$ cat src/rtl/lift_req_ctrl.sv
`default_nettype none
// ============================================================================
// Module      : lift_req_ctrl
// Description : Call-button synchroniser/debouncer, pending-request latches
//               and slowref prescaler feeding the lift state machine.
// Revision    : 1.0 - initial release
// ============================================================================
module lift_req_ctrl #(
    parameter int SLOW_DIV = 50,
    parameter int DB_LEN   = 4
) (
    input  logic clk,
    input  logic reset,
    input  logic btn_up0,
    input  logic btn_up1,
    input  logic btn_dn1,
    input  logic btn_dn2,
    input  logic btn_fl0,
    input  logic btn_fl1,
    input  logic btn_fl2,
    input  logic clrup0,
    input  logic clrup1,
    input  logic clrdn1,
    input  logic clrdn2,
    input  logic clr_flreq0,
    input  logic clr_flreq1,
    input  logic clr_flreq2,
    input  logic cancel_all,
    output logic upreq0,
    output logic upreq1,
    output logic dnreq1,
    output logic dnreq2,
    output logic flreq0,
    output logic flreq1,
    output logic flreq2,
    output logic slowref,
    output logic any_req
);

    localparam int c_NCH   = 7;
    localparam int c_CNT_W = $clog2(DB_LEN + 1);
    localparam int c_PC_W  = (SLOW_DIV > 1) ? $clog2(SLOW_DIV) : 1;

    localparam logic [c_CNT_W-1:0] c_DB_MAX  = c_CNT_W'(DB_LEN);
    localparam logic [c_CNT_W-1:0] c_DB_LAST = c_CNT_W'(DB_LEN - 1);
    localparam logic [c_PC_W-1:0]  c_PC_LAST = c_PC_W'(SLOW_DIV - 1);

    logic [c_NCH-1:0]  w_btn;
    logic [c_NCH-1:0]  w_clr;
    logic [c_NCH-1:0]  w_press;
    logic [c_NCH-1:0]  r_sync1;
    logic [c_NCH-1:0]  r_sync2;
    logic [c_NCH-1:0]  r_pend;
    logic [c_PC_W-1:0] r_pc;
    logic              r_slowref;

    // Channel order: up0, up1, dn1, dn2, fl0, fl1, fl2
    assign w_btn = {btn_fl2, btn_fl1, btn_fl0, btn_dn2, btn_dn1, btn_up1, btn_up0};
    assign w_clr = {clr_flreq2, clr_flreq1, clr_flreq0, clrdn2, clrdn1, clrup1, clrup0};

    always_ff @(posedge clk) begin
        if (reset) begin
            r_sync1 <= '0;
            r_sync2 <= '0;
        end else begin
            r_sync1 <= w_btn;
            r_sync2 <= r_sync1;
        end
    end

    generate
        for (genvar g = 0; g < c_NCH; g++) begin : g_ch
            logic [c_CNT_W-1:0] r_cnt;

            always_ff @(posedge clk) begin
                if (reset || !r_sync2[g]) begin
                    r_cnt <= '0;
                end else if (r_cnt != c_DB_MAX) begin
                    r_cnt <= r_cnt + c_CNT_W'(1);
                end
            end

            // Fires once as the counter crosses into saturation; held
            // presses stay parked at c_DB_MAX until the line drops.
            assign w_press[g] = r_sync2[g] && (r_cnt == c_DB_LAST);
        end
    endgenerate

    // A press outranks any clear in the same cycle so no call is lost.
    always_ff @(posedge clk) begin
        if (reset) begin
            r_pend <= '0;
        end else begin
            r_pend <= w_press | (r_pend & ~(w_clr | {c_NCH{cancel_all}}));
        end
    end

    always_ff @(posedge clk) begin
        if (reset) begin
            r_pc      <= '0;
            r_slowref <= 1'b0;
        end else begin
            r_pc      <= (r_pc == c_PC_LAST) ? '0 : r_pc + c_PC_W'(1);
            r_slowref <= (r_pc == c_PC_LAST);
        end
    end

    assign upreq0  = r_pend[0];
    assign upreq1  = r_pend[1];
    assign dnreq1  = r_pend[2];
    assign dnreq2  = r_pend[3];
    assign flreq0  = r_pend[4];
    assign flreq1  = r_pend[5];
    assign flreq2  = r_pend[6];
    assign slowref = r_slowref;
    assign any_req = |r_pend;

endmodule
`default_nettype wire

$ cat config.mk
export PLATFORM = ihp-sg13g2
export DESIGN_NAME = lift_req_ctrl
export DESIGN_NICKNAME = d
export VERILOG_FILES = /design/src/rtl/lift_req_ctrl.sv
export SDC_FILE = /design/constraint.sdc
export NUM_CORES = 1
export LEC_CHECK = 0
export BUFFER_PORTS_ARGS = -buffer_cell sg13g2_buf_2
export CORE_MARGIN = 30
export CORE_UTILIZATION = 62
export CTS_BUF_LIST = sg13g2_buf_4
export CTS_CLUSTER_DIAMETER = 30
export DETAILED_ROUTE_END_ITERATION = 8
export HOLD_SLACK_MARGIN = 0.06
export PLACE_DENSITY = 0.88
export SLEW_MARGIN = 20
export SYNTH_ARGS = -nofsm -noshare
export SYNTH_HDL_FRONTEND = slang
export SYNTH_SLANG_ARGS = --single-unit
$ cat constraint.sdc
create_clock -name clk -period 1.1 [get_ports clk]
set_input_delay 0 -clock clk [delete_from_list [all_inputs] [get_ports clk]]
set_output_delay 0 -clock clk [all_outputs]
set_load 0.02 [all_outputs]
==> results_dict.tcl, run 1 <==
set metrics [dict create \
    setup_violations 0 \
    drc 0 \
    maxSlewHeadroom 0.938 \
    timing.fmax_mhz 1080 \
    yosys.area.top_type "dfrbpq_1" \
    ys_top_cells_by_area "dfrbpq_1 (65%), xnor2_1 (5.5%), nor2_1 (4.7%), nand2_1 (3.9%), nor2b_1 (3.7%)" \
    synthCells 189 \
    dp_slack_ns 0.313 \
    root_buffer "buf_4" \
    slowest_delay_ns 0.40 \
    synth_xor_area_frac 0.0670 \
    initial_core_util 0.634 \
    finalHoldViolCount 0 \
    overflow 0 \
    syn_area_um2 3680 \
    rows 20 \
    synth_comb_area_leader "simple AND/OR/NAND/NOR gates" \
    seq_area_frac_synth 0.652 \
    synth_top_area_share 0.652 \
    min_path_type "flop to flop" \
    taps 0 \
    via_per_inst 4.67 \
    final.setup_skew_ns 0.00642 \
    dieArea_um2 18800 \
    yosys_warnings 1 \
    grt_max_degree 9 \
    nets 314 \
    fp.dieW_um 137 \
    r2r_slack_ns 0.19 \
    yosys.area_share.simple 0.213 \
    antenna_found_initial 0 \
    yosys_register_bits 49 \
    fin_crit_ns 0.925 \
    pin_count 26 \
    worst_ep_arrival_time_ns 1.02 \
    worstPathMaxFanout 1 \
    crit_required_ns 1.19 \
    path_cells "dlygate4sd3_1, buf_2, inv_1, nand3b_1, dlygate4sd3_1, a21oi_1" \
    grt_pass1_vias 1531 \
    dr_total_vias 1409 \
    synth_compound_area_frac 0.0310 \
    synthToLayoutAreaGrowth_pct 30.1 \
    final.setup.worst_slack_ns 0.175 \
    cts_tree "built" \
    coreArea_um2 5810 \
    syn-mean-instance-area_um2 19.5 \
    worstMarginPinSlew_ns 0.156 \
    htreeDepth 3 \
    drtPass1Iterations 4 \
    cts.sinks 49 \
    vdd_drop_max_mv 6.55 \
    end_kind "flop" \
    place.gp.congestion 0.533 \
    cp_slowest_cell "dlygate4sd3_1" \
    critPathTopFamily "buffers and inverters" \
    cts_setup_buffers 0 \
    path_common_cell "dlygate4sd3_1" \
    finalPower_mw 3.28 \
    wl_per_cell_um 18.8 \
    crit_buf_inv 4 \
    drtAntennaViolNets 0 \
    cp-start-kind "input port" \
    totalWireLength_mm 5.67 \
    drtIter0Drc 73 \
    fin_tns_setup_ns 0 \
    numCtsBuffers 9 \
    drive_above_1_share 0.123 \
    power.leakage_nw 95.9 \
    clockBufferDepth 2 \
    clock_latency_ns 0.22 \
    post-dp-hpwl_mm 4.13 \
    cap_violations 0 \
    die_h_um 137 \
    power.density_nw_per_um2 685 \
    post-route-period-util 0.841 \
    io_buffers 25 \
    status "complete, no violations" \
    path_clk_slew_ns 0.05 \
    drv_fanout 0 \
    critPathKind "input port to flop" \
    ys_types 22 \
    grt.total_usage 0.0431 \
    rsz0062_at_grt "false" \
    diodes 0 \
    yosys-mux-area-fraction 0 \
    slew_violations 0 \
    grt_pass1_wl_mm 9.42 \
]
## per-layer routing
metal	wire length, um	track usage	up-vias
Metal5	0	0	-
Metal4	80	0	0
Metal2	3310	0.117	573
Metal1	-	-	822
Metal3	2280	0.0621	14
## report_power, final
part           total, mW  internal (mW)  switching (mW)
registers           2.46           2.44          0.0179
logic              0.128         0.0711          0.0572
clock network      0.697          0.321           0.377
## worst reg2reg max path: cells and delay by family, from the launching register on
kind / cells / stage delay (ns)
compound gates: 1 / 0.08
buf+inv: 1 / 0.40
simple gates: 1 / 0.08
flops: 1 / 0.22
## stage by stage
stage               hold slack [ns]  cell area, um2  instances   util
floorplan                    0.0901            4030        237      -
global placement              0.154            4270        264  0.735
detailed placement            0.154            4270        264  0.735
CTS                           0.265            4790        302  0.826
global route                  0.273            4790        302  0.826
finish                        0.263            4790        302  0.826
## cells in the mapped netlist
master / count
nand3b_1: 7
xor2_1: 3
or2_2: 1
nor2b_1: 15
xnor2_1: 14
buf_4: 1
a221oi_1: 1
buf_1: 2
nor4_2: 1
o21ai_1: 3
inv_1: 17
nand3_1: 1
inv_2: 1
a21oi_1: 8
nand4_1: 9
dfrbpq_1: 49
nor3_1: 9
nor2_1: 24
nor4_1: 1
tiehi: 1
nand2_1: 20
and2_1: 1
## state kept, by name (all words and copies together), names as in the netlist
signal,cells
r_sync2,7
r_pc,6
slowref,1
r_sync1,7
r_pend,7
g_ch.r_cnt,21
## final cells by class
class	count	area [um2]
Inverter	18	99.8
Timing Repair Buffer	52	622
Multi-Input combinational cell	118	1150
Clock buffer	9	131
Sequential cell	49	2400
Fill cell	204	1010
Clock inverter	7	38.1
Tie cell	49	356
## cells in the final DEF, fill, tap and decap left out
cell type | synthesis | final
dfrbpq_1 | 49 | 49
nor4_1 | 1 | 1
inv_1 | 17 | 24
dlygate4sd3_1 | 0 | 22
o21ai_1 | 3 | 3
inv_2 | 1 | 1
nor2b_1 | 15 | 15
xnor2_1 | 14 | 14
or2_2 | 1 | 1
a221oi_1 | 1 | 1
and2_1 | 1 | 1
nand2_1 | 20 | 20
nor2_1 | 24 | 24
buf_1 | 2 | 5
nor3_1 | 9 | 9
a21oi_1 | 8 | 8
nand4_1 | 9 | 9
nand3_1 | 1 | 1
nand3b_1 | 7 | 7
buf_2 | 0 | 25
buf_4 | 1 | 9
nor4_2 | 1 | 1
xor2_1 | 3 | 3
tiehi | 1 | 49
## path summary, 6_finish.rpt
kind | start | end | cells after the start
setup reg to reg | r_pend[3] | r_pend[3] | 3
setup / recovery | clrdn2 | r_pend[3] | 6
hold reg to reg | r_sync1[1] | r_sync2[1] | 1
hold / removal | r_sync1[1] | r_sync2[1] | 1
## cells by family (layout without fill, tap and decap cells)
kind of cell / Yosys count / count (layout)
xor+xnor: 17 / 17
buf+inv: 21 / 86
other cells: 1 / 49
simple gates: 89 / 89
flops: 49 / 49
compound gates: 12 / 12
## repair_timing
action,CTS,global route
hold endpoints to repair,19,0
hold buffers,22,0
resized for setup,0,0
No activity file was read; power rests on OpenSTA's default activity.
==> run 2, diff against run 1 <==
--- a/config.mk
+++ b/config.mk
@@ -7,12 +7,12 @@
 export LEC_CHECK = 0
 export BUFFER_PORTS_ARGS = -buffer_cell sg13g2_buf_2
 export CORE_MARGIN = 30
-export CORE_UTILIZATION = 62
+export CORE_UTILIZATION = 52
 export CTS_BUF_LIST = sg13g2_buf_4
 export CTS_CLUSTER_DIAMETER = 30
 export DETAILED_ROUTE_END_ITERATION = 8
 export HOLD_SLACK_MARGIN = 0.06
-export PLACE_DENSITY = 0.88
+export PLACE_DENSITY = 0.78
 export SLEW_MARGIN = 20
 export SYNTH_ARGS = -nofsm -noshare
 export SYNTH_HDL_FRONTEND = slang
==> constraint.sdc (replaced) <==
create_clock -name clk -period 0.8 [get_ports clk]
set_input_delay 0 -clock clk [delete_from_list [all_inputs] [get_ports clk]]
set_output_delay 0 -clock clk [all_outputs]
set_load 0.02 [all_outputs]
==> results_dict.tcl, run 2 (same netlist as run 1, synthesis figures left out) <==
set metrics [dict create \
    status "complete, no violations" \
    end_kind "output port" \
    drc 0 \
    wl_metal2_mm 2.99 \
    pin_count 26 \
    crit_required_ns 0.80 \
    grt.total_usage 0.0361 \
    fin_crit_ns 0.757 \
    final.setup.worst_slack_ns 0.0433 \
    final.setup_skew_ns 0.00423 \
    place.gp.congestion 0.536 \
    die_h_um 144 \
    top_register "g_ch.r_cnt" \
    overflow 0 \
    path_cells "nor4_2, nand2_1, buf_2" \
    drtAntennaViolNets 0 \
    fp.dieW_um 144 \
    timing.fmax_mhz 1320 \
    worstPathMaxFanout 3 \
    post-dp-hpwl_mm 3.95 \
    top_layer "Metal4" \
    critPathTopFamily "simple AND/OR/NAND/NOR gates" \
    via_per_inst 4.69 \
    min_path_type "flop to flop" \
    power.leakage_nw 164 \
    cp-start-kind "flop" \
    holdPathStages 1 \
    mostFrequentLayoutCells "tiehi (49), dfrbpq_1 (47), buf_2 (25)" \
    wl_metal3_mm 2.29 \
    mostFrequentLayoutCell "tiehi" \
    numCtsBuffers 9 \
    crit_buf_inv 1 \
    drive_above_1_share 0.135 \
    io_buffers 25 \
    path_clk_slew_ns 0.05 \
    clock_latency_ns 0.23 \
    vdd_drop_max_mv 8.22 \
    cap_violations 0 \
    slowest_delay_ns 0.21 \
    antenna_found_initial 0 \
    largest_register_ffs 21 \
    dieArea_um2 20800 \
    r2r_cells 3 \
    dr_total_vias 1392 \
    rows 22 \
    slew_violations 0 \
    grt_pass1_vias 1434 \
    grt_pass1_wl_mm 8.58 \
    htreeDepth 3 \
    setup_violations 0 \
    root_buffer "buf_4" \
    post-route-period-util 0.946 \
    finalHoldViolCount 0 \
    synthToLayoutAreaGrowth_pct 28.1 \
    critPathKind "flop to output port" \
    clockBufferDepth 2 \
    cts_tree "built" \
    dp_slack_ns 0.0328 \
    worst_ep_arrival_time_ns 0.76 \
    fillers 325 \
    cp_slowest_cell "dfrbpq_2" \
    wl_metal4_um 39 \
    grt_max_degree 9 \
    crit_cells 3 \
    diodes 0 \
    power.density_nw_per_um2 959 \
    coreArea_um2 6950 \
    drv_fanout 0 \
    drtIter0Drc 68 \
    finalPower_mw 4.53 \
    initial_core_util 0.530 \
    cts.sinks 49 \
    wl_per_cell_um 17.9 \
    totalWireLength_mm 5.32 \
    maxSlewHeadroom 0.940 \
    nets 309 \
    taps 0 \
    drtPass1Iterations 4 \
    final-seq-area_um2 2400 \
    multiInputGateArea_um2 1160 \
    worstMarginPinSlew_ns 0.150 \
    fin_tns_setup_ns 0 \
]
## run 2: cell count changes in the layout (fill, tap and decap cells not counted)
cell	delta
nor4_1	-1
buf_1	+1
dlygate4sd3_1	-6
dfrbpq_2	+2
nor4_2	+1
dfrbpq_1	-2
## run 2: worst register-to-register path: cells and delay by family (launching register included)
kind,cells,stage delay [ns]
xor+xnor,1,0.12
flops,1,0.23
simple gates,2,0.27
## run 2: final cells by class
class / instances / share of cell area
inverters: 18 / 0.0212
multi-input cells: 118 / 0.245
clock buffers: 9 / 0.0277
clock inverters: 7 / 0.00808
flip-flops and latches: 49 / 0.510
repair buffers: 47 / 0.113
tie cells: 49 / 0.0754
## run 2: timing repair
| item | 4_1_cts | 5_1_grt |
|---|---|---|
| hold buffers | 16 | 0 |
| setup endpoints to repair | 0 | 2 |
| gates resized for setup | 0 | 3 |
| setup buffers | 0 | 0 |
| endpoints found under the hold margin | 18 | 0 |
## run 2: metrics by stage
step	std cells	area [um2]	utilization	hold WS [ns]
after floorplan	237	4030	-	0.0901
after global placement	265	4270	0.615	0.153
after global routing	297	4720	0.679	0.272
after detailed placement	265	4270	0.615	0.155
final	297	4720	0.679	0.259
after CTS	297	4700	0.677	0.261
## run 2: power breakdown
part           switching [mW]  internal [mW]  total [mW]
Clock                   0.525          0.441       0.965
Sequential             0.0213           3.36        3.38
Combinational          0.0800          0.101       0.181
## run 2: routing by layer
layer	track usage	vias up
Metal5	0	-
Metal4	0	0
Metal3	0.0564	12
Metal2	0.0921	568
Metal1	-	812
## run 2: path summary, 6_finish.rpt
path         startpoint         end  slack, ns
max           r_pend[3]     any_req       0.04
min          r_sync1[0]  r_sync2[0]       0.26
max reg2reg     r_pc[2]     r_pc[4]       0.05
min reg2reg  r_sync1[0]  r_sync2[0]       0.26
==> run 3, diff against run 2 <==
--- a/config.mk
+++ b/config.mk
@@ -7,12 +7,12 @@
 export LEC_CHECK = 0
 export BUFFER_PORTS_ARGS = -buffer_cell sg13g2_buf_2
 export CORE_MARGIN = 30
-export CORE_UTILIZATION = 52
+export CORE_UTILIZATION = 58
 export CTS_BUF_LIST = sg13g2_buf_4
 export CTS_CLUSTER_DIAMETER = 30
 export DETAILED_ROUTE_END_ITERATION = 8
 export HOLD_SLACK_MARGIN = 0.06
-export PLACE_DENSITY = 0.78
+export PLACE_DENSITY = 0.83
 export SLEW_MARGIN = 20
 export SYNTH_ARGS = -nofsm -noshare
 export SYNTH_HDL_FRONTEND = slang
==> constraint.sdc (replaced) <==
create_clock -name clk -period 0.85 [get_ports clk]
set_input_delay 0 -clock clk [delete_from_list [all_inputs] [get_ports clk]]
set_output_delay 0 -clock clk [all_outputs]
set_load 0.02 [all_outputs]
==> results_dict.tcl, run 3 (same netlist as run 1, synthesis figures left out) <==
set metrics [dict create \
    status "complete, no violations" \
    largest_register_ffs 21 \
    top_layer "Metal4" \
    clock_latency_ns 0.23 \
    crit_required_ns 0.97 \
    dr_total_vias 1388 \
    root_buffer "buf_4" \
    hold_path_end "r_sync2[0]" \
    setup_violations 0 \
    rr_endpoint "slowref" \
    cp_slowest_cell "dfrbpq_1" \
    totalWireLength_mm 5.30 \
    wl_metal2_mm 3.00 \
    taps 0 \
    vdd_drop_max_mv 5.72 \
    path_cells "or2_2, nor4_2, and2_1" \
    fin_util 0.747 \
    io_buffers 25 \
    via_per_inst 4.69 \
    cts_resized 0 \
    timing.fmax_mhz 1270 \
    dp_slack_ns 0.0849 \
    r2r_start "r_pc[2]" \
    nets 308 \
    rows 21 \
    power.leakage_nw 127 \
    place_inst 264 \
    post-route-period-util 0.924 \
    crit_buf_inv 0 \
    numCtsBuffers 9 \
    timing.hold.ws_ns 0.259 \
    mostFrequentLayoutCells "dfrbpq_1 (49), tiehi (49), buf_2 (25)" \
    cp-start-kind "flop" \
    grt_max_degree 9 \
    slowest_delay_ns 0.22 \
    clockBufferDepth 2 \
    final.setup.worst_slack_ns 0.0647 \
    coreArea_um2 6290 \
    drtIter0Drc 36 \
    min_path_type "flop to flop" \
    htreeDepth 3 \
    cap_violations 0 \
    rsz0062_at_grt "false" \
    diodes 0 \
    die_h_um 140 \
    worst_ep_arrival_time_ns 0.91 \
    crit_start "r_pc[2]" \
    pin_count 26 \
    finalNonFillerCells 296 \
    wl_metal3_mm 2.27 \
    holdPathStages 1 \
    drive_above_1_share 0.125 \
    worstMarginPinSlew_ns 0.174 \
    wl_per_cell_um 17.9 \
    slew_violations 0 \
    r2r_cells 3 \
    antenna_found_initial 0 \
    r2r_slack_ns 0.06 \
    drtPass1Iterations 4 \
    hold_buffers 16 \
    top_register "g_ch.r_cnt" \
    maxSlewHeadroom 0.931 \
    drtAntennaViolNets 0 \
    drc 0 \
    cts.sinks 49 \
    grt_pass1_wl_mm 8.43 \
    finalHoldViolCount 0 \
    fin_crit_ns 0.785 \
    wl_metal4_um 28 \
    critPathTopFamily "simple AND/OR/NAND/NOR gates" \
    end_kind "flop" \
    critPathKind "flop to flop" \
    grt_pass1_vias 1386 \
    power.density_nw_per_um2 906 \
    initial_core_util 0.586 \
    overflow 0 \
    fin_tns_setup_ns 0 \
    dieArea_um2 19500 \
    place.gp.congestion 0.530 \
    drv_fanout 0 \
    path_clk_slew_ns 0.05 \
    synthToLayoutAreaGrowth_pct 27.5 \
    post-dp-hpwl_mm 3.95 \
    fp.dieW_um 140 \
    final.setup_skew_ns 0.00418 \
    cts_tree "built" \
    cts_setup_buffers 0 \
    grt.total_usage 0.0395 \
    worstPathMaxFanout 5 \
    hold_path.startpoint "r_sync1[0]" \
]
==> run 3: cell types whose count changed in the layout (fill, tap and decap cells not counted) <==
cell and change:
dfrbpq_1 +2, dfrbpq_2 -2, nor4_2 -1, nor4_1 +1, buf_1 -1
==> run 3: cell type report <==
class | instances | area [um2]
tie | 49 | 356
inverter | 18 | 99.8
clock buffer | 9 | 131
clock inverter | 7 | 38.1
timing repair buffer | 46 | 524
sequential | 49 | 2400
multi-input combinational | 118 | 1150
fill | 263 | 1590
==> run 3: worst max path at each step <==
| stage | slack (ns) | depth (start not counted) | end |
|---|---|---|---|
| after CTS | 0.07 | 3 | slowref |
| after floorplan | 0.16 | 3 | r_pc[4] |
| after global routing | 0.04 | 3 | slowref |
| after detailed placement | 0.08 | 3 | slowref |
| final | 0.06 | 3 | slowref |
| after global placement | 0.13 | 3 | slowref |
==> run 3: report_power, final <==
group | internal [mW] | switching (mW)
sequential | 3.16 | 0.0197
clock | 0.414 | 0.492
combinational | 0.0948 | 0.0758
total | 3.67 | 0.587
==> run 3: per-stage QoR <==
stage / total power [mW] / cell area [um2]
after floorplan: 3.30 / 4030
after global placement: 3.34 / 4270
after detailed placement: 3.34 / 4270
after CTS: 4.28 / 4700
after global routing: 4.39 / 4700
final: 4.26 / 4700
==> run 3: routing by layer <==
metal / vias up / GRT usage
Metal5: - / 0
Metal4: 0 / 0
Metal3: 8 / 0.0586
Metal2: 569 / 0.105
Metal1: 811 / -
